==> config.mk <==
export PLATFORM = asap7
export DESIGN_NAME = dram_cmd_target
export DESIGN_NICKNAME = d
export VERILOG_FILES = /design/src/rtl/dram_cmd_target.sv
export SDC_FILE = /design/constraint.sdc
export NUM_CORES = 1
export LEC_CHECK = 0
export BUFFER_PORTS_ARGS = -buffer_cell BUFx2_ASAP7_75t_R
export CORE_MARGIN = 0.75
export CORE_UTILIZATION = 60
export CORNER = BC
export DETAILED_ROUTE_END_ITERATION = 12
export PLACE_DENSITY_LB_ADDON = 0.1
export SYNTH_ARGS = -nofsm -noshare
export SYNTH_HDL_FRONTEND = slang
export SYNTH_SLANG_ARGS = --single-unit
export TNS_END_PERCENT = 20
==> constraint.sdc <==
# times in ps, capacitances in fF
create_clock -name clk -period 940 [get_ports clk]
set_input_delay 141 -clock clk [delete_from_list [all_inputs] [get_ports clk]]
set_output_delay 141 -clock clk [all_outputs]
set_load 0.5 [all_outputs]
==> src/rtl/dram_cmd_target.sv <==
// DRAM-side command target: tracks per-bank open/row state, times each command and acknowledges it.
// Optional per-command statistics counters are enabled with DRAM_CMD_TARGET_STATS_EN.
module dram_cmd_target #(
    parameter int NUM_OF_BANKS = 8,
    parameter int NUM_OF_ROWS  = 128,
    parameter int NUM_OF_COLS  = 8,
    parameter int T_RCD        = 3,
    parameter int T_CAS        = 2,
    parameter int T_RP         = 3,
    parameter int T_RFC        = 8,
    parameter int CNT_WIDTH    = 4
) (
    input  logic                    clk,
    input  logic                    rst_b,
    input  logic                    cmd_req,
    input  logic [1:0]              cmd,
    input  logic [NUM_OF_BANKS-1:0] bank_sel,
    input  logic [NUM_OF_ROWS-1:0]  row_sel,
    input  logic [NUM_OF_COLS-1:0]  col_sel,
    output logic                    cmd_ack,
    output logic                    err,
    output logic [2:0]              err_code,
    output logic [NUM_OF_BANKS-1:0] bank_open
`ifdef DRAM_CMD_TARGET_STATS_EN
    ,
    output logic [15:0]             stat_act,
    output logic [15:0]             stat_col,
    output logic [15:0]             stat_ref
`endif
);

    localparam int BW = (NUM_OF_BANKS > 1) ? $clog2(NUM_OF_BANKS) : 1;
    localparam int RW = (NUM_OF_ROWS > 1) ? $clog2(NUM_OF_ROWS) : 1;

    localparam logic [1:0] CMD_REF = 2'b00;
    localparam logic [1:0] CMD_ACT = 2'b01;
    localparam logic [1:0] CMD_COL = 2'b10;
    localparam logic [1:0] CMD_PRE = 2'b11;

    typedef enum logic [1:0] {S_IDLE, S_DECODE, S_BUSY, S_ACK} state_t;

    state_t                  state_q, state_d;
    logic [1:0]              cmd_q, cmd_d;
    logic [NUM_OF_BANKS-1:0] bsel_q, bsel_d;
    logic [NUM_OF_ROWS-1:0]  rsel_q, rsel_d;
    logic [NUM_OF_COLS-1:0]  csel_q, csel_d;
    logic [CNT_WIDTH-1:0]    cnt_q, cnt_d;
    logic                    ack_q, ack_d;
    logic                    err_q, err_d;
    logic [2:0]              err_code_q, err_code_d;
    logic                    rej_q, rej_d;
    logic [BW-1:0]           bidx_q, bidx_d;
    logic [RW-1:0]           ridx_q, ridx_d;
    logic [NUM_OF_BANKS-1:0] bank_open_q, bank_open_d;
    logic [RW-1:0]           open_row_q [NUM_OF_BANKS];
    logic [RW-1:0]           open_row_d [NUM_OF_BANKS];
`ifdef DRAM_CMD_TARGET_STATS_EN
    logic [15:0]             stat_act_q, stat_act_d;
    logic [15:0]             stat_col_q, stat_col_d;
    logic [15:0]             stat_ref_q, stat_ref_d;
`endif

    // Decode of the registered selects: exactly-one-bit detection plus index
    logic          b_seen, b_multi, r_seen, r_multi, c_seen, c_multi;
    logic          b_ok, r_ok, c_ok;
    logic [BW-1:0] b_idx;
    logic [RW-1:0] r_idx;
    logic [2:0]    dec_code;
    logic [CNT_WIDTH-1:0] dec_lat;

    always_comb begin
        b_seen = 1'b0; b_multi = 1'b0; b_idx = '0;
        r_seen = 1'b0; r_multi = 1'b0; r_idx = '0;
        c_seen = 1'b0; c_multi = 1'b0;
        for (int i = 0; i < NUM_OF_BANKS; i++) begin
            if (bsel_q[i]) begin
                b_multi = b_seen;
                b_seen  = 1'b1;
                b_idx   = BW'(i);
            end
        end
        for (int i = 0; i < NUM_OF_ROWS; i++) begin
            if (rsel_q[i]) begin
                r_multi = r_multi | r_seen;
                r_seen  = 1'b1;
                r_idx   = RW'(i);
            end
        end
        for (int i = 0; i < NUM_OF_COLS; i++) begin
            if (csel_q[i]) begin
                c_multi = c_multi | c_seen;
                c_seen  = 1'b1;
            end
        end
        b_ok = b_seen & ~b_multi;
        r_ok = r_seen & ~r_multi;
        c_ok = c_seen & ~c_multi;
    end

    always_comb begin
        dec_code = 3'd0;
        dec_lat  = CNT_WIDTH'(T_RFC);
        case (cmd_q)
            CMD_REF: begin
                if (|bank_open_q) dec_code = 3'd5;
            end
            CMD_ACT: begin
                dec_lat = CNT_WIDTH'(T_RCD);
                if (!b_ok || !r_ok)          dec_code = 3'd1;
                else if (bank_open_q[b_idx]) dec_code = 3'd2;
            end
            CMD_COL: begin
                dec_lat = CNT_WIDTH'(T_CAS);
                if (!b_ok || !r_ok || !c_ok)         dec_code = 3'd1;
                else if (!bank_open_q[b_idx])        dec_code = 3'd3;
                else if (open_row_q[b_idx] != r_idx) dec_code = 3'd4;
            end
            default: begin
                dec_lat = CNT_WIDTH'(T_RP);
                if (!b_ok) dec_code = 3'd1;
            end
        endcase
        if (dec_code != 3'd0) dec_lat = CNT_WIDTH'(1);
    end

    always_comb begin
        state_d     = state_q;
        cmd_d       = cmd_q;
        bsel_d      = bsel_q;
        rsel_d      = rsel_q;
        csel_d      = csel_q;
        cnt_d       = cnt_q;
        ack_d       = ack_q;
        err_d       = 1'b0;
        err_code_d  = err_code_q;
        rej_d       = rej_q;
        bidx_d      = bidx_q;
        ridx_d      = ridx_q;
        bank_open_d = bank_open_q;
        open_row_d  = open_row_q;
`ifdef DRAM_CMD_TARGET_STATS_EN
        stat_act_d  = stat_act_q;
        stat_col_d  = stat_col_q;
        stat_ref_d  = stat_ref_q;
`endif
        case (state_q)
            S_IDLE: begin
                if (cmd_req) begin
                    cmd_d   = cmd;
                    bsel_d  = bank_sel;
                    rsel_d  = row_sel;
                    csel_d  = col_sel;
                    state_d = S_DECODE;
                end
            end
            S_DECODE: begin
                cnt_d   = dec_lat;
                rej_d   = (dec_code != 3'd0);
                err_d   = (dec_code != 3'd0);
                bidx_d  = b_idx;
                ridx_d  = r_idx;
                if (dec_code != 3'd0) err_code_d = dec_code;
                state_d = S_BUSY;
            end
            S_BUSY: begin
                cnt_d = cnt_q - CNT_WIDTH'(1);
                if (cnt_q == CNT_WIDTH'(1)) begin
                    ack_d   = 1'b1;
                    state_d = S_ACK;
                    // Bank state only changes once the latency has elapsed
                    if (!rej_q) begin
                        if (cmd_q == CMD_ACT) begin
                            bank_open_d[bidx_q] = 1'b1;
                            open_row_d[bidx_q]  = ridx_q;
                        end else if (cmd_q == CMD_PRE) begin
                            bank_open_d[bidx_q] = 1'b0;
                        end
`ifdef DRAM_CMD_TARGET_STATS_EN
                        if (cmd_q == CMD_ACT && stat_act_q != 16'hFFFF) stat_act_d = stat_act_q + 16'd1;
                        if (cmd_q == CMD_COL && stat_col_q != 16'hFFFF) stat_col_d = stat_col_q + 16'd1;
                        if (cmd_q == CMD_REF && stat_ref_q != 16'hFFFF) stat_ref_d = stat_ref_q + 16'd1;
`endif
                    end
                end
            end
            default: begin
                if (!cmd_req) begin
                    ack_d   = 1'b0;
                    state_d = S_IDLE;
                end
            end
        endcase
    end

    always_ff @(posedge clk or negedge rst_b) begin
        if (!rst_b) begin
            state_q     <= S_IDLE;
            cmd_q       <= '0;
            bsel_q      <= '0;
            rsel_q      <= '0;
            csel_q      <= '0;
            cnt_q       <= '0;
            ack_q       <= 1'b0;
            err_q       <= 1'b0;
            err_code_q  <= 3'd0;
            rej_q       <= 1'b0;
            bidx_q      <= '0;
            ridx_q      <= '0;
            bank_open_q <= '0;
            for (int i = 0; i < NUM_OF_BANKS; i++) open_row_q[i] <= '0;
`ifdef DRAM_CMD_TARGET_STATS_EN
            stat_act_q  <= 16'd0;
            stat_col_q  <= 16'd0;
            stat_ref_q  <= 16'd0;
`endif
        end else begin
            state_q     <= state_d;
            cmd_q       <= cmd_d;
            bsel_q      <= bsel_d;
            rsel_q      <= rsel_d;
            csel_q      <= csel_d;
            cnt_q       <= cnt_d;
            ack_q       <= ack_d;
            err_q       <= err_d;
            err_code_q  <= err_code_d;
            rej_q       <= rej_d;
            bidx_q      <= bidx_d;
            ridx_q      <= ridx_d;
            bank_open_q <= bank_open_d;
            open_row_q  <= open_row_d;
`ifdef DRAM_CMD_TARGET_STATS_EN
            stat_act_q  <= stat_act_d;
            stat_col_q  <= stat_col_d;
            stat_ref_q  <= stat_ref_d;
`endif
        end
    end

    assign cmd_ack   = ack_q;
    assign err       = err_q;
    assign err_code  = err_code_q;
    assign bank_open = bank_open_q;
`ifdef DRAM_CMD_TARGET_STATS_EN
    assign stat_act  = stat_act_q;
    assign stat_col  = stat_col_q;
    assign stat_ref  = stat_ref_q;
`endif

endmodule

==> asap7_excerpts/config.mk <==
# From asap7/config.mk (excerpt)
# The design's config.mk overrides what is set with ?=.
export DONT_USE_CELLS          = *x1p*_ASAP7* *xp*_ASAP7*
export DONT_USE_CELLS          += SDF* ICG*
export IO_PLACER_H             ?= M4
export IO_PLACER_V             ?= M5
export PLACE_DENSITY ?= 0.60
export MIN_ROUTING_LAYER       ?= M2
export MIN_CLK_ROUTING_LAYER   ?= M4
export MAX_ROUTING_LAYER       ?= M7
==> asap7_excerpts/tech.lef <==
# From asap7/lef/asap7_tech_1x_201209.lef (excerpt)
LAYER M2
  TYPE ROUTING ;
  DIRECTION HORIZONTAL ;
  WIDTH 0.018 ;
  PITCH 0.045 0.036 ;
END M2
LAYER M3
  TYPE ROUTING ;
  DIRECTION VERTICAL ;
  PITCH 0.036 ;
  WIDTH 0.018 ;
END M3
LAYER M4
  TYPE ROUTING ;
  DIRECTION HORIZONTAL ;
  PITCH 0.048 ;
  WIDTH 0.024 ;
END M4
LAYER M5
  TYPE ROUTING ;
  DIRECTION VERTICAL ;
  PITCH 0.048 ;
  WIDTH 0.024 ;
END M5
LAYER M6
  TYPE ROUTING ;
  DIRECTION HORIZONTAL ;
  PITCH 0.064 ;
  WIDTH 0.032 ;
END M6
LAYER M7
  TYPE ROUTING ;
  DIRECTION VERTICAL ;
  PITCH 0.064 ;
  WIDTH 0.032 ;
  TYPE ROUTING ;
  DIRECTION VERTICAL ;
END M7
# From asap7/lef/asap7sc7p5t_28_R_1x_220121a.lef (excerpt)
SITE asap7sc7p5t
  CLASS CORE ;
  SIZE 0.054 BY 0.270 ;
END asap7sc7p5t
==> asap7_excerpts/setRC.tcl <==
# From asap7/setRC.tcl (excerpt)
# kohm/um and fF/um, for estimates until the routed wires are extracted.
set_layer_rc -layer M2 -resistance 4.62311E-02 -capacitance 1.84542E-01
set_layer_rc -layer M3 -resistance 3.63251E-02 -capacitance 1.53955E-01
set_layer_rc -layer M4 -resistance 2.03083E-02 -capacitance 1.89434E-01
set_layer_rc -layer M5 -resistance 1.93005E-02 -capacitance 1.71593E-01
set_layer_rc -layer M6 -resistance 1.18619E-02 -capacitance 1.76146E-01
set_layer_rc -layer M7 -resistance 1.25311E-02 -capacitance 1.47030E-01
set_wire_rc -signal -resistance 3.23151E-02 -capacitance 1.73323E-01
set_wire_rc -clock -resistance 5.13971E-02 -capacitance 1.44549E-01
==> asap7_excerpts/cells.lib <==
/* Excerpt of the cell library that the flow read, with its values unchanged. It holds, for a
   selection of cell families, the type with the most instances after synthesis of the first run. It
   also covers part of the worst setup path after synthesis of the first run. Some of that path's
   arcs have their delay table, with only the index points near the path's slews and loads. Units
   and nominal conditions, the same in each file, are given once. Other cells, attributes and tables
   are omitted. */
/* asap7/lib/NLDM/asap7sc7p5t_AO_RVT_FF_nldm_211120.lib.gz */
library (asap7sc7p5t_AO_RVT_FF_nldm_211120) {
  delay_model : table_lookup;
  capacitive_load_unit (1,ff);
  leakage_power_unit : "1pW";
  time_unit : "1ps";
  voltage_unit : "1V";
  input_threshold_pct_fall : 50;
  input_threshold_pct_rise : 50;
  nom_temperature : 0;
  nom_voltage : 0.77;
  output_threshold_pct_fall : 50;
  output_threshold_pct_rise : 50;
  slew_lower_threshold_pct_fall : 10;
  slew_lower_threshold_pct_rise : 10;
  slew_upper_threshold_pct_fall : 90;
  slew_upper_threshold_pct_rise : 90;
  operating_conditions (PVT_0P77V_0C) {
    process : 1;
    temperature : 0;
    voltage : 0.77;
  }
  lu_table_template (delay_template_7x7_x1) {
    variable_1 : input_net_transition;
    variable_2 : total_output_net_capacitance;
  }
  cell (AO21x1_ASAP7_75t_R) {
    area : 0.08748;
    leakage_power () {
      value : 82.0151;
    }
    pin (Y) {
      direction : output;
      function : "(A1 * A2) + (B)";
      timing () {
        related_pin : "A2";
        timing_sense : positive_unate;
        timing_type : combinational;
        cell_rise (delay_template_7x7_x1) {
          index_1 ("5, 10");
          index_2 ("0.72, 1.44");
          values ( \
            "12.3905, 14.6609", \
            "13.773, 16.0403" \
          );
        }
      }
    }
    pin (A1) {
      direction : input;
      capacitance : 0.620008;
    }
    pin (A2) {
      direction : input;
      capacitance : 0.634173;
    }
    pin (B) {
      direction : input;
      capacitance : 0.634463;
    }
  }
}
/* asap7/lib/NLDM/asap7sc7p5t_INVBUF_RVT_FF_nldm_220122.lib.gz */
library (asap7sc7p5t_INVBUF_RVT_FF_nldm_211120) {
  cell (INVx1_ASAP7_75t_R) {
    area : 0.04374;
    leakage_power () {
      value : 32.6162;
    }
    pin (Y) {
      direction : output;
      function : "!A";
    }
    pin (A) {
      direction : input;
      capacitance : 0.683716;
    }
  }
}
/* asap7/lib/NLDM/asap7sc7p5t_OA_RVT_FF_nldm_211120.lib.gz */
library (asap7sc7p5t_OA_RVT_FF_nldm_211120) {
  lu_table_template (delay_template_7x7_x1) {
    variable_1 : input_net_transition;
    variable_2 : total_output_net_capacitance;
  }
  cell (OAI21x1_ASAP7_75t_R) {
    area : 0.11664;
    pin (Y) {
      direction : output;
      function : "(!A1 * !A2) + (!B)";
      timing () {
        related_pin : "A1";
        timing_sense : negative_unate;
        timing_type : combinational;
        cell_rise (delay_template_7x7_x1) {
          index_1 ("10, 20");
          index_2 ("0.72, 1.44");
          values ( \
            "9.12952, 11.0154", \
            "11.6419, 13.9745" \
          );
        }
        cell_fall (delay_template_7x7_x1) {
          index_1 ("10, 20");
          index_2 ("1.44, 2.88");
          values ( \
            "8.20331, 11.2231", \
            "9.48916, 12.9308" \
          );
        }
      }
    }
    pin (A1) {
      direction : input;
      capacitance : 1.23921;
    }
    pin (A2) {
      direction : input;
      capacitance : 1.07892;
    }
    pin (B) {
      direction : input;
      capacitance : 1.37889;
    }
  }
}
/* asap7/lib/NLDM/asap7sc7p5t_SIMPLE_RVT_FF_nldm_211120.lib.gz */
library (asap7sc7p5t_SIMPLE_RVT_FF_nldm_250407) {
  lu_table_template (delay_template_7x7) {
    variable_1 : input_net_transition;
    variable_2 : total_output_net_capacitance;
  }
  cell (AND2x2_ASAP7_75t_R) {
    area : 0.08748;
    cell_leakage_power : 91.3895;
    leakage_power () {
      value : 91.3895;
    }
    pin (Y) {
      direction : output;
      function : "(A * B)";
    }
    pin (A) {
      direction : input;
      capacitance : 0.565527;
    }
    pin (B) {
      direction : input;
      capacitance : 0.577011;
    }
  }
  cell (AND4x2_ASAP7_75t_R) {
    area : 0.11664;
    pin (Y) {
      direction : output;
      function : "(A * B * C * D)";
      timing () {
        related_pin : "C";
        timing_sense : positive_unate;
        timing_type : combinational;
        cell_rise (delay_template_7x7) {
          index_1 ("10, 20");
          index_2 ("1.44, 2.88, 5.76");
          values ( \
            "26.7633, 30.035, 35.3594", \
            "28.2123, 31.4812, 36.802" \
          );
        }
      }
    }
    pin (A) {
      direction : input;
      capacitance : 0.656848;
    }
    pin (B) {
      direction : input;
      capacitance : 0.613642;
    }
    pin (C) {
      direction : input;
      capacitance : 0.611367;
    }
    pin (D) {
      direction : input;
      capacitance : 0.629098;
    }
  }
  cell (NOR2x1_ASAP7_75t_R) {
    area : 0.08748;
    cell_leakage_power : 45.8729;
    leakage_power () {
      value : 45.8729;
    }
    pin (Y) {
      direction : output;
      function : "(!A * !B)";
    }
    pin (A) {
      direction : input;
      capacitance : 1.08944;
    }
    pin (B) {
      direction : input;
      capacitance : 1.10419;
    }
  }
  cell (OR3x1_ASAP7_75t_R) {
    area : 0.08748;
    pin (Y) {
      direction : output;
      function : "(A) + (B) + (C)";
      timing () {
        related_pin : "C";
        timing_sense : positive_unate;
        timing_type : combinational;
        cell_fall (delay_template_7x7) {
          index_1 ("5, 10, 20, 40");
          index_2 ("0.72, 1.44");
          values ( \
            "19.7481, 22.3152", \
            "20.6325, 23.1986", \
            "22.3352, 24.8895", \
            "24.8863, 27.5249" \
          );
        }
      }
    }
    pin (A) {
      direction : input;
      capacitance : 0.653695;
    }
    pin (B) {
      direction : input;
      capacitance : 0.613187;
    }
    pin (C) {
      direction : input;
      capacitance : 0.646268;
    }
  }
}
/* asap7/lib/NLDM/asap7sc7p5t_SEQ_RVT_FF_nldm_220123.lib */
library (asap7sc7p5t_SEQ_RVT_FF_nldm_220123) {
  lu_table_template (delay_template_7x7) {
    variable_1 : input_net_transition;
    variable_2 : total_output_net_capacitance;
  }
  cell (DFFASRHQNx1_ASAP7_75t_R) {
    area : 0.37908;
    leakage_power () {
      value : 190.671;
    }
    pin (QN) {
      direction : output;
      function : "IQN";
      timing () {
        related_pin : "CLK";
        timing_sense : non_unate;
        timing_type : rising_edge;
        cell_fall (delay_template_7x7) {
          index_1 ("5, 10");
          index_2 ("1.44, 2.88, 5.76, 11.52");
          values ( \
            "40.4407, 46.7566, 56.3899, 71.9257", \
            "41.9779, 48.2945, 57.9249, 73.4601" \
          );
        }
      }
    }
    pin (CLK) {
      direction : input;
      capacitance : 0.503152;
    }
    pin (D) {
      direction : input;
      capacitance : 0.623429;
    }
    pin (RESETN) {
      direction : input;
      capacitance : 0.802909;
    }
    pin (SETN) {
      direction : input;
      capacitance : 1.16446;
    }
    ff (IQN,IQNN) {
      clear : "!SETN";
      clocked_on : "CLK";
      next_state : "!D";
      preset : "!RESETN";
    }
  }
}
**After elaboration in Yosys (flattened, before gate mapping)**

Index checks and enable logic that the tools add are counted.

- Divide/modulo/power cells: 0
- Multipliers: 0
- Order comparisons: 6
- Reductions and logical operators: 20
- Muxes and demuxes: 450
- Shift operators: 0
- Equality and inequality tests: 11
- Add/subtract/negate cells: 1
- Bitwise logic cells: 145

Operator list:

| kind | number |
|---|---|
| 7-bit two-way mux | 129 |
| 1-bit two-way mux | 293 |
| 1-bit bitwise OR | 132 |
| 56-bit bitwise mux | 1 |
| 3-bit two-way mux | 10 |
| 7-bit binary-select mux with 3-bit select | 1 |
| 7-bit demux with 3-bit select | 1 |
| 8-bit two-way mux | 2 |
| 4-bit case mux with 2 select lines | 2 |
| 2-bit two-way mux | 5 |
| 3-bit case mux with 3 select lines | 1 |
| 8-bit bitwise AND | 1 |
| 4-bit greater-or-equal comparator, second input constant | 2 |
| 3-bit by 4-bit less-than comparator with 1-bit output, second input constant | 2 |
| 3-bit inverter with 4-bit output | 2 |
| 8-bit inverter | 1 |
| 8-bit bitwise OR | 1 |
| 4-bit AND reduction | 2 |
| 8-bit OR reduction | 1 |
| 7-bit inequality test | 1 |
| 2-bit == test, second input constant | 3 |
| 2-bit case mux with 3 select lines | 1 |
| 3-bit AND reduction | 2 |
| 1-bit inverter | 5 |
| 21 further kinds | 32 |

- Bits in read-only memories: 0
- Flip-flop bits (word level): 232
- Memories kept: 0
- Input port bits: 149
- Bits in writable memories: 0
- Output and inout port bits: 13
- Bits in latches: 0

**Logic depth before layout (Yosys ltp)**

Gate-level depths: netlist of the first run.

- Depth in word-level cells: 264
- Mapped depth: 26

**Worst setup path before layout of the first run**

No wires, ideal clock.

- Path kind: register -> register
- From: register rsel_q[2]
- To: register cnt_q[0]
- Library setup time: 5.9 ps
- Arrival: 545.9 ps
- Path buffers: 0
- Path slack: 388.2 ps
- Cell stages (with the launch flop): 27
- Path through: DFFASRHQNx1 AND2x4 OA21x2 OA211x2 OA211x2 OA21x2 OA211x2 OA211x2 OA211x2 OA211x2 OA211x2 OA211x2 OA211x2 OA211x2 OA211x2 OA211x2 OA211x2 OAI21x1 AO21x1 AO21x1 AOI21x1 OA21x2 OAI21x1 AND4x2 OAI21x1 OR3x1 OA211x2

- Word-level cells in the longest chain between the ends: 261
- Elaborated cells on any way between the ends: 517
- Classes of those cells: 1 x eq/ne; 385 x mux; 127 x bitwise; 4 x reduce/logical

RTL lines:

| what | line | source |
|---|---|---|
| start, declared | 45 | `logic [NUM_OF_ROWS-1:0] rsel_q, rsel_d;` |
| start signal, assigned | 220 | `rsel_q <= rsel_d;` |
| 1-bit two-way mux | 83 | `if (rsel_q[i]) begin` |
| 1-bit bitwise OR | 84 | `r_multi = r_multi \| r_seen;` |
| 1-bit two-way mux | 83 |  |
| 1-bit bitwise OR | 84 |  |
| 1-bit two-way mux | 83 |  |
| 1-bit bitwise OR | 84 |  |
| 1-bit two-way mux | 83 |  |
| 1-bit bitwise OR | 84 |  |
| [... 245 more ...] | - |  |
| 1-bit zero test | 109, 114 |  |
| 1-bit logical OR | 109, 114 |  |
| 1-bit logical OR | 114 | `if (!b_ok \|\| !r_ok \|\| !c_ok) dec_code = 3'd1;` |
| 3-bit two-way mux | 114 |  |
| 3-bit case mux with 3 select lines * | 103 | `case (cmd_q)` |
| 3-bit nonzero test * | 123 | `if (dec_code != 3'd0) dec_lat = CNT_WIDTH'(1);` |
| 4-bit two-way mux * | 123 |  |
| 4-bit case mux with 2 select lines * | 146 | `case (state_q)` |
| end signal, assigned | 222 | `cnt_q <= cnt_d;` |
| end, declared | 47 | `logic [CNT_WIDTH-1:0] cnt_q, cnt_d;` |

Mark *: on every way between the ends. The rest lies on a longest branch, timed or not.
A chain may end at the register's enable or synchronous reset.

**Worst setup path after layout of the first run**

- From: register rsel_q[7]
- To: register cnt_q[0]

- Word-level cells in the longest chain between the ends: 251
- Elaborated cells on any way between the ends: 497
- Classes of those cells: 1 x eq/ne; 370 x mux; 122 x bitwise; 4 x reduce/logical

RTL lines:

| what | line |
|---|---|
| 1-bit two-way mux | 83 |
| 1-bit bitwise OR | 84 |
| 1-bit two-way mux | 83 |
| 1-bit bitwise OR | 84 |
| 1-bit two-way mux | 83 |
| 1-bit bitwise OR | 84 |
| 1-bit two-way mux | 83 |
| 1-bit bitwise OR | 84 |
| [... 235 more ...] | - |
| 1-bit zero test | 109, 114 |
| 1-bit logical OR | 109, 114 |
| 1-bit logical OR | 114 |
| 3-bit two-way mux | 114 |
| 3-bit case mux with 3 select lines * | 103 |
| 3-bit nonzero test * | 123 |
| 4-bit two-way mux * | 123 |
| 4-bit case mux with 2 select lines * | 146 |

Marks and branches as above.

**Use of the excerpt's cells after synthesis of the first run**

Instances and area:

| cell | number | area of all instances (um^2) |
|---|---|---|
| AO21x1 | 252 | 22.045 |
| DFFASRHQNx1 | 232 | 87.947 |
| NOR2x1 | 152 | 13.297 |
| AND2x2 | 127 | 11.110 |
| INVx1 | 108 | 4.724 |
| OAI21x1 | 31 | 3.616 |
| OR3x1 | 24 | 2.100 |
| AND4x2 | 1 | 0.117 |
| other types (28) | 589 | 60.070 |
| all cells | 1,516 | 205.024 |

**Cell delays on the worst setup path before layout of the first run**

No wires, ideal clock.

- Path kind: register -> register
- Clock arrival at the launching flip-flop: 0.0 ps

Arcs:

| cell | timing arc | transitions | input transition (ps) | fanout | load (fF) | arc delay (ps) | arrival at the output (ps) |
|---|---|---|---|---|---|---|---|
| DFFASRHQNx1 | CLK to QN | rise to fall | 0.0 | 4 | 4.13 | 49.4 | 49.4 |
| AND2x4 | A to Y | fall to fall | 32.8 | 3 | 1.74 | 21.6 | 71.0 |
| OA21x2 | A1 to Y | fall to fall | 6.6 | 1 | 0.57 | 15.8 | 86.9 |
| OA211x2 | A2 to Y | fall to fall | 6.0 | 1 | 0.57 | 20.8 | 107.7 |
| OA211x2 | A2 to Y | fall to fall | 9.1 | 1 | 0.65 | 21.8 | 129.5 |
| OA21x2 | A2 to Y | fall to fall | 9.4 | 1 | 0.57 | 16.6 | 146.1 |
| OA211x2 | A2 to Y | fall to fall | 6.0 | 1 | 0.57 | 20.8 | 166.9 |
| OA211x2 | A2 to Y | fall to fall | 9.3 | 1 | 0.57 | 21.7 | 188.6 |
| OA211x2 | A2 to Y | fall to fall | 9.2 | 1 | 0.57 | 21.7 | 210.3 |
| OA211x2 | A2 to Y | fall to fall | 9.2 | 1 | 0.57 | 21.7 | 231.9 |
| OA211x2 | A2 to Y | fall to fall | 9.2 | 1 | 0.54 | 21.6 | 253.5 |
| OA211x2 | A1 to Y | fall to fall | 9.2 | 1 | 0.57 | 21.5 | 275.1 |
| [... 3 more ...] | - | - | - | - | - | - | - |
| OA211x2 | A2 to Y | fall to fall | 9.2 | 1 | 0.57 | 21.7 | 361.7 |
| OA211x2 | A2 to Y | fall to fall | 9.2 | 1 | 1.08 | 22.7 | 384.4 |
| OAI21x1 | A2 to Y | fall to rise | 10.5 | 1 | 0.62 | 8.6 | 393.0 |
| AO21x1 | A1 to Y | rise to rise | 13.2 | 1 | 0.63 | 13.4 | 406.4 |
| AO21x1 | A2 to Y | rise to rise | 7.4 | 1 | 1.22 | 14.6 | 421.0 |
| AOI21x1 | A1 to Y | rise to fall | 10.6 | 1 | 0.62 | 7.5 | 428.6 |
| OA21x2 | A1 to Y | fall to fall | 8.7 | 3 | 2.49 | 19.6 | 448.2 |
| OAI21x1 | A1 to Y | fall to rise | 10.7 | 1 | 0.61 | 9.0 | 457.2 |
| AND4x2 | C to Y | rise to rise | 10.9 | 3 | 3.12 | 30.6 | 487.8 |
| OAI21x1 | A1 to Y | rise to fall | 17.3 | 3 | 2.38 | 11.3 | 499.1 |
| OR3x1 | C to Y | fall to fall | 15.6 | 1 | 0.44 | 20.6 | 519.7 |
| OA211x2 | C to Y | fall to fall | 7.2 | 1 | 0.62 | 26.2 | 545.9 |

- Arrival: 545.9 ps
- Data required time: 934.1 ps
- Path slack: 388.2 ps

==> results of run 1 <==
layout by cell type (no fill, tap or decap), drive strengths merged, types with 23 or more instances in the layout:
master,instances
AND2,130
AND3,87
AND4,55
AND5,26
AO21,252
AO32,24
AOI21,54
BUF,212
DFFASRHQN,232
INV,110
NAND2,80
NOR2,152
OA21,49
OA211,53
OA22,23
OAI21,31
OR3,24
TIEHI,232
critical path: stages (launching register included):
cell	delay, ps
DFFASRHQNx1	53
AND2x2	25
OA21x2	14
OA211x2	22
OA211x2	23
OA21x2	17
OA211x2	21
OA211x2	22
OA211x2	22
OA211x2	22
OA211x2	22
OA211x2	22
OA211x2	22
OA211x2	22
OA211x2	22
OA211x2	22
OA211x2	23
OAI21x1	9
AO21x1	14
AO21x1	15
AOI21x1	9
OA21x2	21
OAI21x1	10
AND4x2	32
OAI21x1	12
OR3x1	22
OA211x2	27
flip-flops by register name (all words and copies together) (netlist names):
name / flops
err_code: 3
ridx_q: 7
bsel_q: 8
err: 1
cnt_q: 4
csel_q: 8
cmd_ack: 1
rsel_q: 128
open_row_q: 56
cmd_q: 2
rej_q: 1
state_q: 2
bidx_q: 3
bank_open: 8
where the power goes:
part	leakage, nW	switching (mW)	internal, mW	total [mW]
Combinational	82.7	0.473	0.617	1.09
Clock	5.80	0.133	0.180	0.313
Sequential	25.9	0.308	0.567	0.875
Total	114	0.914	1.36	2.28
cell type report:
class                   count  area [sq um]
fillers                  1871           108
tie cells                 232          10.1
well taps                 136          3.97
multi-input cells        1080           105
inverters                 108          4.72
clock inverters             2         0.190
clock buffers              46          6.77
repair buffers            166          12.6
flip-flops and latches    232          87.9
logic make-up after synthesis:
| group | after synthesis | synth area share, % |
|---|---|---|
| buf+inv | 203 | 5.80 |
| fa+ha+maj | 7 | 0.448 |
| other cells | 1 | 0.0213 |
| compound gates | 499 | 24.9 |
| xor+xnor | 10 | 0.782 |
| flops | 232 | 42.9 |
| simple gates | 564 | 25.1 |
worst paths after layout:
path                                              end  slack [ps]  cells after the start
max in group asynchronous       bsel_q[5]$_DFFE_PN0P_         706                      2
hold / removal             open_row_q[37]$_DFFE_PN0P_          39                      1
min in group asynchronous      rsel_q[88]$_DFFE_PN0P_          82                      1
setup / recovery                 cnt_q[0]$_DFFE_PN0P_         362                     26
setup reg to reg                 cnt_q[0]$_DFFE_PN0P_         362                     26
hold reg to reg            open_row_q[37]$_DFFE_PN0P_          39                      1
per-layer routing:
layer	routed length, um	GRT usage (%)	vias up
M1	-	-	5743
M2	1690	35.4	8538
M3	2160	26.2	1280
M4	673	3.71	124
M5	128	2.35	0
M6	0	0	0
M7	0	0	-
stage by stage:
step           std cells  area, sq um  setup WS [ps]  power [mW]  hold slack [ps]
3_5_place_dp        1954          225            370        1.95             38.8
2_1_floorplan       1747          215            388        1.81             37.4
5_1_grt             2002          232            347        2.35             40.0
4_1_cts             2002          232            363        2.26             39.1
3_3_place_gp        1953          224            374        1.93             38.4
6_report            2002          232            362        2.28             39.0
==> results by group, run 1 <==
Setup path
  – Crit end category: flip-flop
  – Max FO, Critical Path: 5
  – CP Class: reg -> reg
  – WP data required: 1007 ps
  – Critical path startpoint category: flip-flop
  – CP arrival: 645 ps
  – R2R Path Start: rsel_q[7]$_DFFE_PN0P_
  – CP Launch Point: rsel_q[7]$_DFFE_PN0P_

Floorplan
  – Full die area: 399 sq um
  – Initial Utilization: 60.5%
  – Die width: 20.0 um
  – Core ar.: 339 sq um
  – Cell row count: 68
  – IO Pins: 162
  – Die Height: 20.0 um

CTS
  – CTS tree: built
  – Clk buf depth: 3
  – Clock root buffer: BUFx4
  – Clock Sinks: 232
  – Cts repair resizes: 0
  – Num CTS Buffers: 27
  – # hold bufs at CTS: 0
  – Worst-path clk slew: 12 ps
  – Post-CTS Setup Bufs: 0
  – Worst-Skew Late Latency: 77 ps
  – CTS HTree Levels: 1

Synthesis
  – Warnings from Yosys: 1
  – Synth cell count leaders: AO21x1, DFFASRHQNx1, NOR2x1
  – Post-synth cell types: 36
  – Ys async rst share: 100%
  – Avg Inst Size Synth: 0.135 sq um
  – Ys flop type: DFFASRHQNx1
  – Most frequent cell after synthesis: AO21x1
  – Area share of the largest cell type after synthesis: 42.9%
  – Synthesized area: 205 sq um
  – Seq/Total Area, Yosys: 42.9%
  – Top post-synthesis cells by area: DFFASRHQNx1, AO21x1, NOR2x1
  – Yosys top cell by area: DFFASRHQNx1
  – Mapped Cells: 1516
  – Seq cells post-synth: 232

Timing
  – Worst Tran Pin Value: 320 ps
  – Fmax: 1730 MHz
  – Fin Setup TNS: 0 ps
  – # setup viols final: 0
  – Post-layout minimum cycle time: 578 ps
  – Final Hold Vio Count: 0
  – RSZ-0062 raised after global routing: no
  – Final Max Tran Viols: 4
  – Max Clock Skew: 7.33 ps
  – Slew margin rel.: -0.0910%
  – Final period util: 61.5%

Worst hold path
  – Hold WC Path Type: reg -> reg
  – Hold_sp: open_row_q[37]$_DFFE_PN0P_

Global routing
  – Vias in the first global route: 14.0k
  – Largest net degree at the start of global routing: 123
  – Global-route wire length before repair: 7220 um
  – Total GRT Usage: 13.7%
  – Total grt overflow: 0

Placed design
  – Final RePlAce weighted congestion: 0.624
  – Post-detail-place hpwl: 3460 um
  – IO buf count: 161

Routing
  – ANT nets after route: 0
  – Iteration-0 DRC Markers: 463
  – Post-route DRC: 0
  – WL/cell: 2.32 um
  – Pre-Repair DR Iteration Count: 4
  – Via count: 15.7k
  – Total Routed Length: 4650 um
  – Vias per cell: 7.83

Finish
  – Layout Nets: 1996
  – Ratio of cells with drive above 1 in the final layout: 26.6%
  – ANT cells: 0
  – Area Overhead vs Synth: 12.9%
  – Final core occ: 68.3%

Status
  – Status: finished with violations
  – Failing checks: max-slew violations

Pwr
  – PwrDens: 9840 mW/mm^2
  – Leak pwr: 114 nW
  – VDD IR max: 2.33 mV

Flow run
  – Max-cap viol count: 0
Power figures use the tool's default switching activity.
==> inputs of run 2 (changes only) <==
==> constraint.sdc (replaced) <==
# times in ps, capacitances in fF
create_clock -name clk -period 595 [get_ports clk]
set_input_delay 89.25 -clock clk [delete_from_list [all_inputs] [get_ports clk]]
set_output_delay 89.25 -clock clk [all_outputs]
set_load 0.5 [all_outputs]
==> results by group, run 2 (synthesis results as in run 1) <==
CTS
  – Num CTS Buffers: 27 (unchanged)
  – Cts repair resizes: 0 (unchanged)
  – Clk buf depth: 3 (unchanged)
  – Worst-Skew Late Latency: 75 ps (-2 ps)
  – # hold bufs at CTS: 0 (unchanged)
  – Post-CTS Setup Bufs: 0 (unchanged)
  – Clock root buffer: BUFx4
  – CTS HTree Levels: 1 (unchanged)
  – Clock Sinks: 232 (unchanged)
  – Worst-path clk slew: 13 ps (about the same)
  – CTS tree: built

Timing
  – Final Hold Vio Count: 0 (unchanged)
  – # setup viols final: 0 (unchanged)
  – Final Max Tran Viols: 0 (-4)
  – Fin Setup TNS: 0 ps (unchanged)
  – Worst Tran Pin Value: 268 ps (-52.1 ps)
  – Hold_ws: 24.5 ps (-14.5 ps)
  – Fmax: 1740 MHz (+0.36%)
  – Final period util: 96.8% (+35 points)
  – RSZ-0062 raised after global routing: no
  – Max Clock Skew: 5.71 ps (-1.62 ps)
  – Slew margin rel.: 16.2% (+16 points)
  – Post-layout minimum cycle time: 576 ps (-2.05 ps)

Finish
  – ANT cells: 0 (unchanged)
  – Area Overhead vs Synth: 13.0% (about the same)
  – Most flops, register: rsel_q
  – Layout Nets: 2001 (+0.25%)
  – Most common cell after layout, fill and taps aside: AO21x1
  – Ratio of cells with drive above 1 in the final layout: 26.8% (+0.16 points)
  – Most frequent cells in the layout: AO21x1, DFFASRHQNx1, TIEHIx1, BUFx2, NOR2x1
  – Filler Cells Inserted: 1890 (+1.0%)
  – Top Registers: rsel_q x128, open_row_q x56
  – Final Instance Count excl. Fillers: 2006 (+0.20%)
  – Max FFs per register: 128 (unchanged)
  – Multi-input gate area: 105 sq um (unchanged)
  – Total area of sequential cells: 87.9 sq um (unchanged)
  – Final core occ: 68.3% (about the same)

Floorplan
  – Die width: 20.0 um (unchanged)
  – Full die area: 399 sq um (unchanged)
  – IO Pins: 162 (unchanged)
  – Initial Utilization: 60.5% (unchanged)
  – Core ar.: 339 sq um (unchanged)
  – Die Height: 20.0 um (unchanged)
  – Cell row count: 68 (unchanged)

Setup path
  – CP Class: reg -> reg
  – Crit end category: flip-flop
  – CP arrival: 645 ps (about the same)
  – Max stage delay on crit path: 54 ps (about the same)
  – WP data required: 664 ps (-343 ps)
  – Max FO, Critical Path: 5 (unchanged)
  – CP max stage cell: DFFASRHQNx1
  – R2R Path Start: rsel_q[7]$_DFFE_PN0P_
  – CP Launch Point: rsel_q[7]$_DFFE_PN0P_
  – Critical path startpoint category: flip-flop
  – CP most frequent cell: OA211x2

Routing
  – Pre-Repair DR Iteration Count: 4 (unchanged)
  – ANT nets after route: 0 (unchanged)
  – Total Routed Length: 4720 um (+1.4%)
  – WL/cell: 2.35 um (+1.2%)
  – Via count: 15.8k (+0.61%)
  – Iteration-0 DRC Markers: 526 (+14%)
  – Vias per cell: 7.87 (+0.41%)
  – Post-route DRC: 0 (unchanged)

Global routing
  – Total grt overflow: 0 (unchanged)
  – Largest net degree at the start of global routing: 122 (-0.81%)
  – Global-route wire length before repair: 7330 um (+1.5%)
  – Total GRT Usage: 14.0% (+0.24 points)
  – Vias in the first global route: 14.0k (+0.32%)

Placed design
  – Post-detail-place hpwl: 3520 um (+1.5%)
  – Final RePlAce weighted congestion: 0.619 (-0.77%)
  – IO buf count: 161 (unchanged)
  – Post-Place Cells: 1959 (+0.26%)

Worst hold path
  – Hold_sp: row_sel[66]
  – Hold WC Path Type: in -> reg

Pwr
  – Leak pwr: 114 nW (about the same)
  – PwrDens: 15500 mW/mm^2 (+57%)
  – VDD IR max: 4.07 mV (+74%)

Status
  – Status: complete, no violations

Flow run
  – Max-cap viol count: 0 (unchanged)
[run 2: cell types whose count changed in the layout (fill, tap and decap cells not counted)]
cell,change
BUFx3,+4
BUFx6f,+2
BUFx8,-2
INVx3,+2
BUFx12f,-1
INVx6,-1
[run 2: metrics by stage]
stage,power (mW),area [sq um],setup WS (ps)
after floorplan,2.86,215,43.2
after global placement,3.06,225,29.0
after detailed placement,3.08,225,26.5
after CTS,3.56,232,20.8
after global routing,3.69,232,10.5
final,3.58,232,18.9
[run 2: per-layer routing]
| metal | track usage (%) | wire length [um] | up-vias |
|---|---|---|---|
| M1 | - | - | 5752 |
| M2 | 35.0 | 1670 | 8549 |
| M3 | 26.7 | 2210 | 1356 |
| M4 | 4.80 | 712 | 124 |
| M5 | 2.37 | 126 | 0 |
| M6 | 0 | 0 | 0 |
| M7 | 0 | 0 | - |
[run 2: worst paths after layout]
path	endpoint	slack (ps)	depth (start not counted)
min	rsel_q[66]$_DFFE_PN0P_	24	2
min reg2reg	open_row_q[0]$_DFFE_PN0P_	39	1
max reg2reg	cnt_q[0]$_DFFE_PN0P_	19	26
max	cnt_q[0]$_DFFE_PN0P_	19	26
min in group asynchronous	rsel_q[91]$_DFFE_PN0P_	42	1
max in group asynchronous	open_row_q[14]$_DFFE_PN0P_	392	2
[run 2: layout make-up]
cell class	instances	share of cell area (%)
flip-flops and latches	232	38.0
clock buffers	44	2.77
tie cells	232	4.38
inverters	108	2.04
repair buffers	171	5.58
well taps	136	1.71
clock inverters	3	0.0944
multi-input cells	1080	45.4
[run 2: power by group]
group / switching (mW) / internal (mW) / total [mW]
registers: 0.481 / 0.896 / 1.38
clock network: 0.206 / 0.269 / 0.476
logic: 0.759 / 0.968 / 1.73
total: 1.45 / 2.13 / 3.58
[run 2: critical path, delay by kind of cell, from the launching register on]
| family | cells | cell delay, ps |
|---|---|---|
| AOI/OAI and AO/OA | 23 | 434 |
| and+or+nand+nor | 3 | 79 |
| DFF | 1 | 54 |
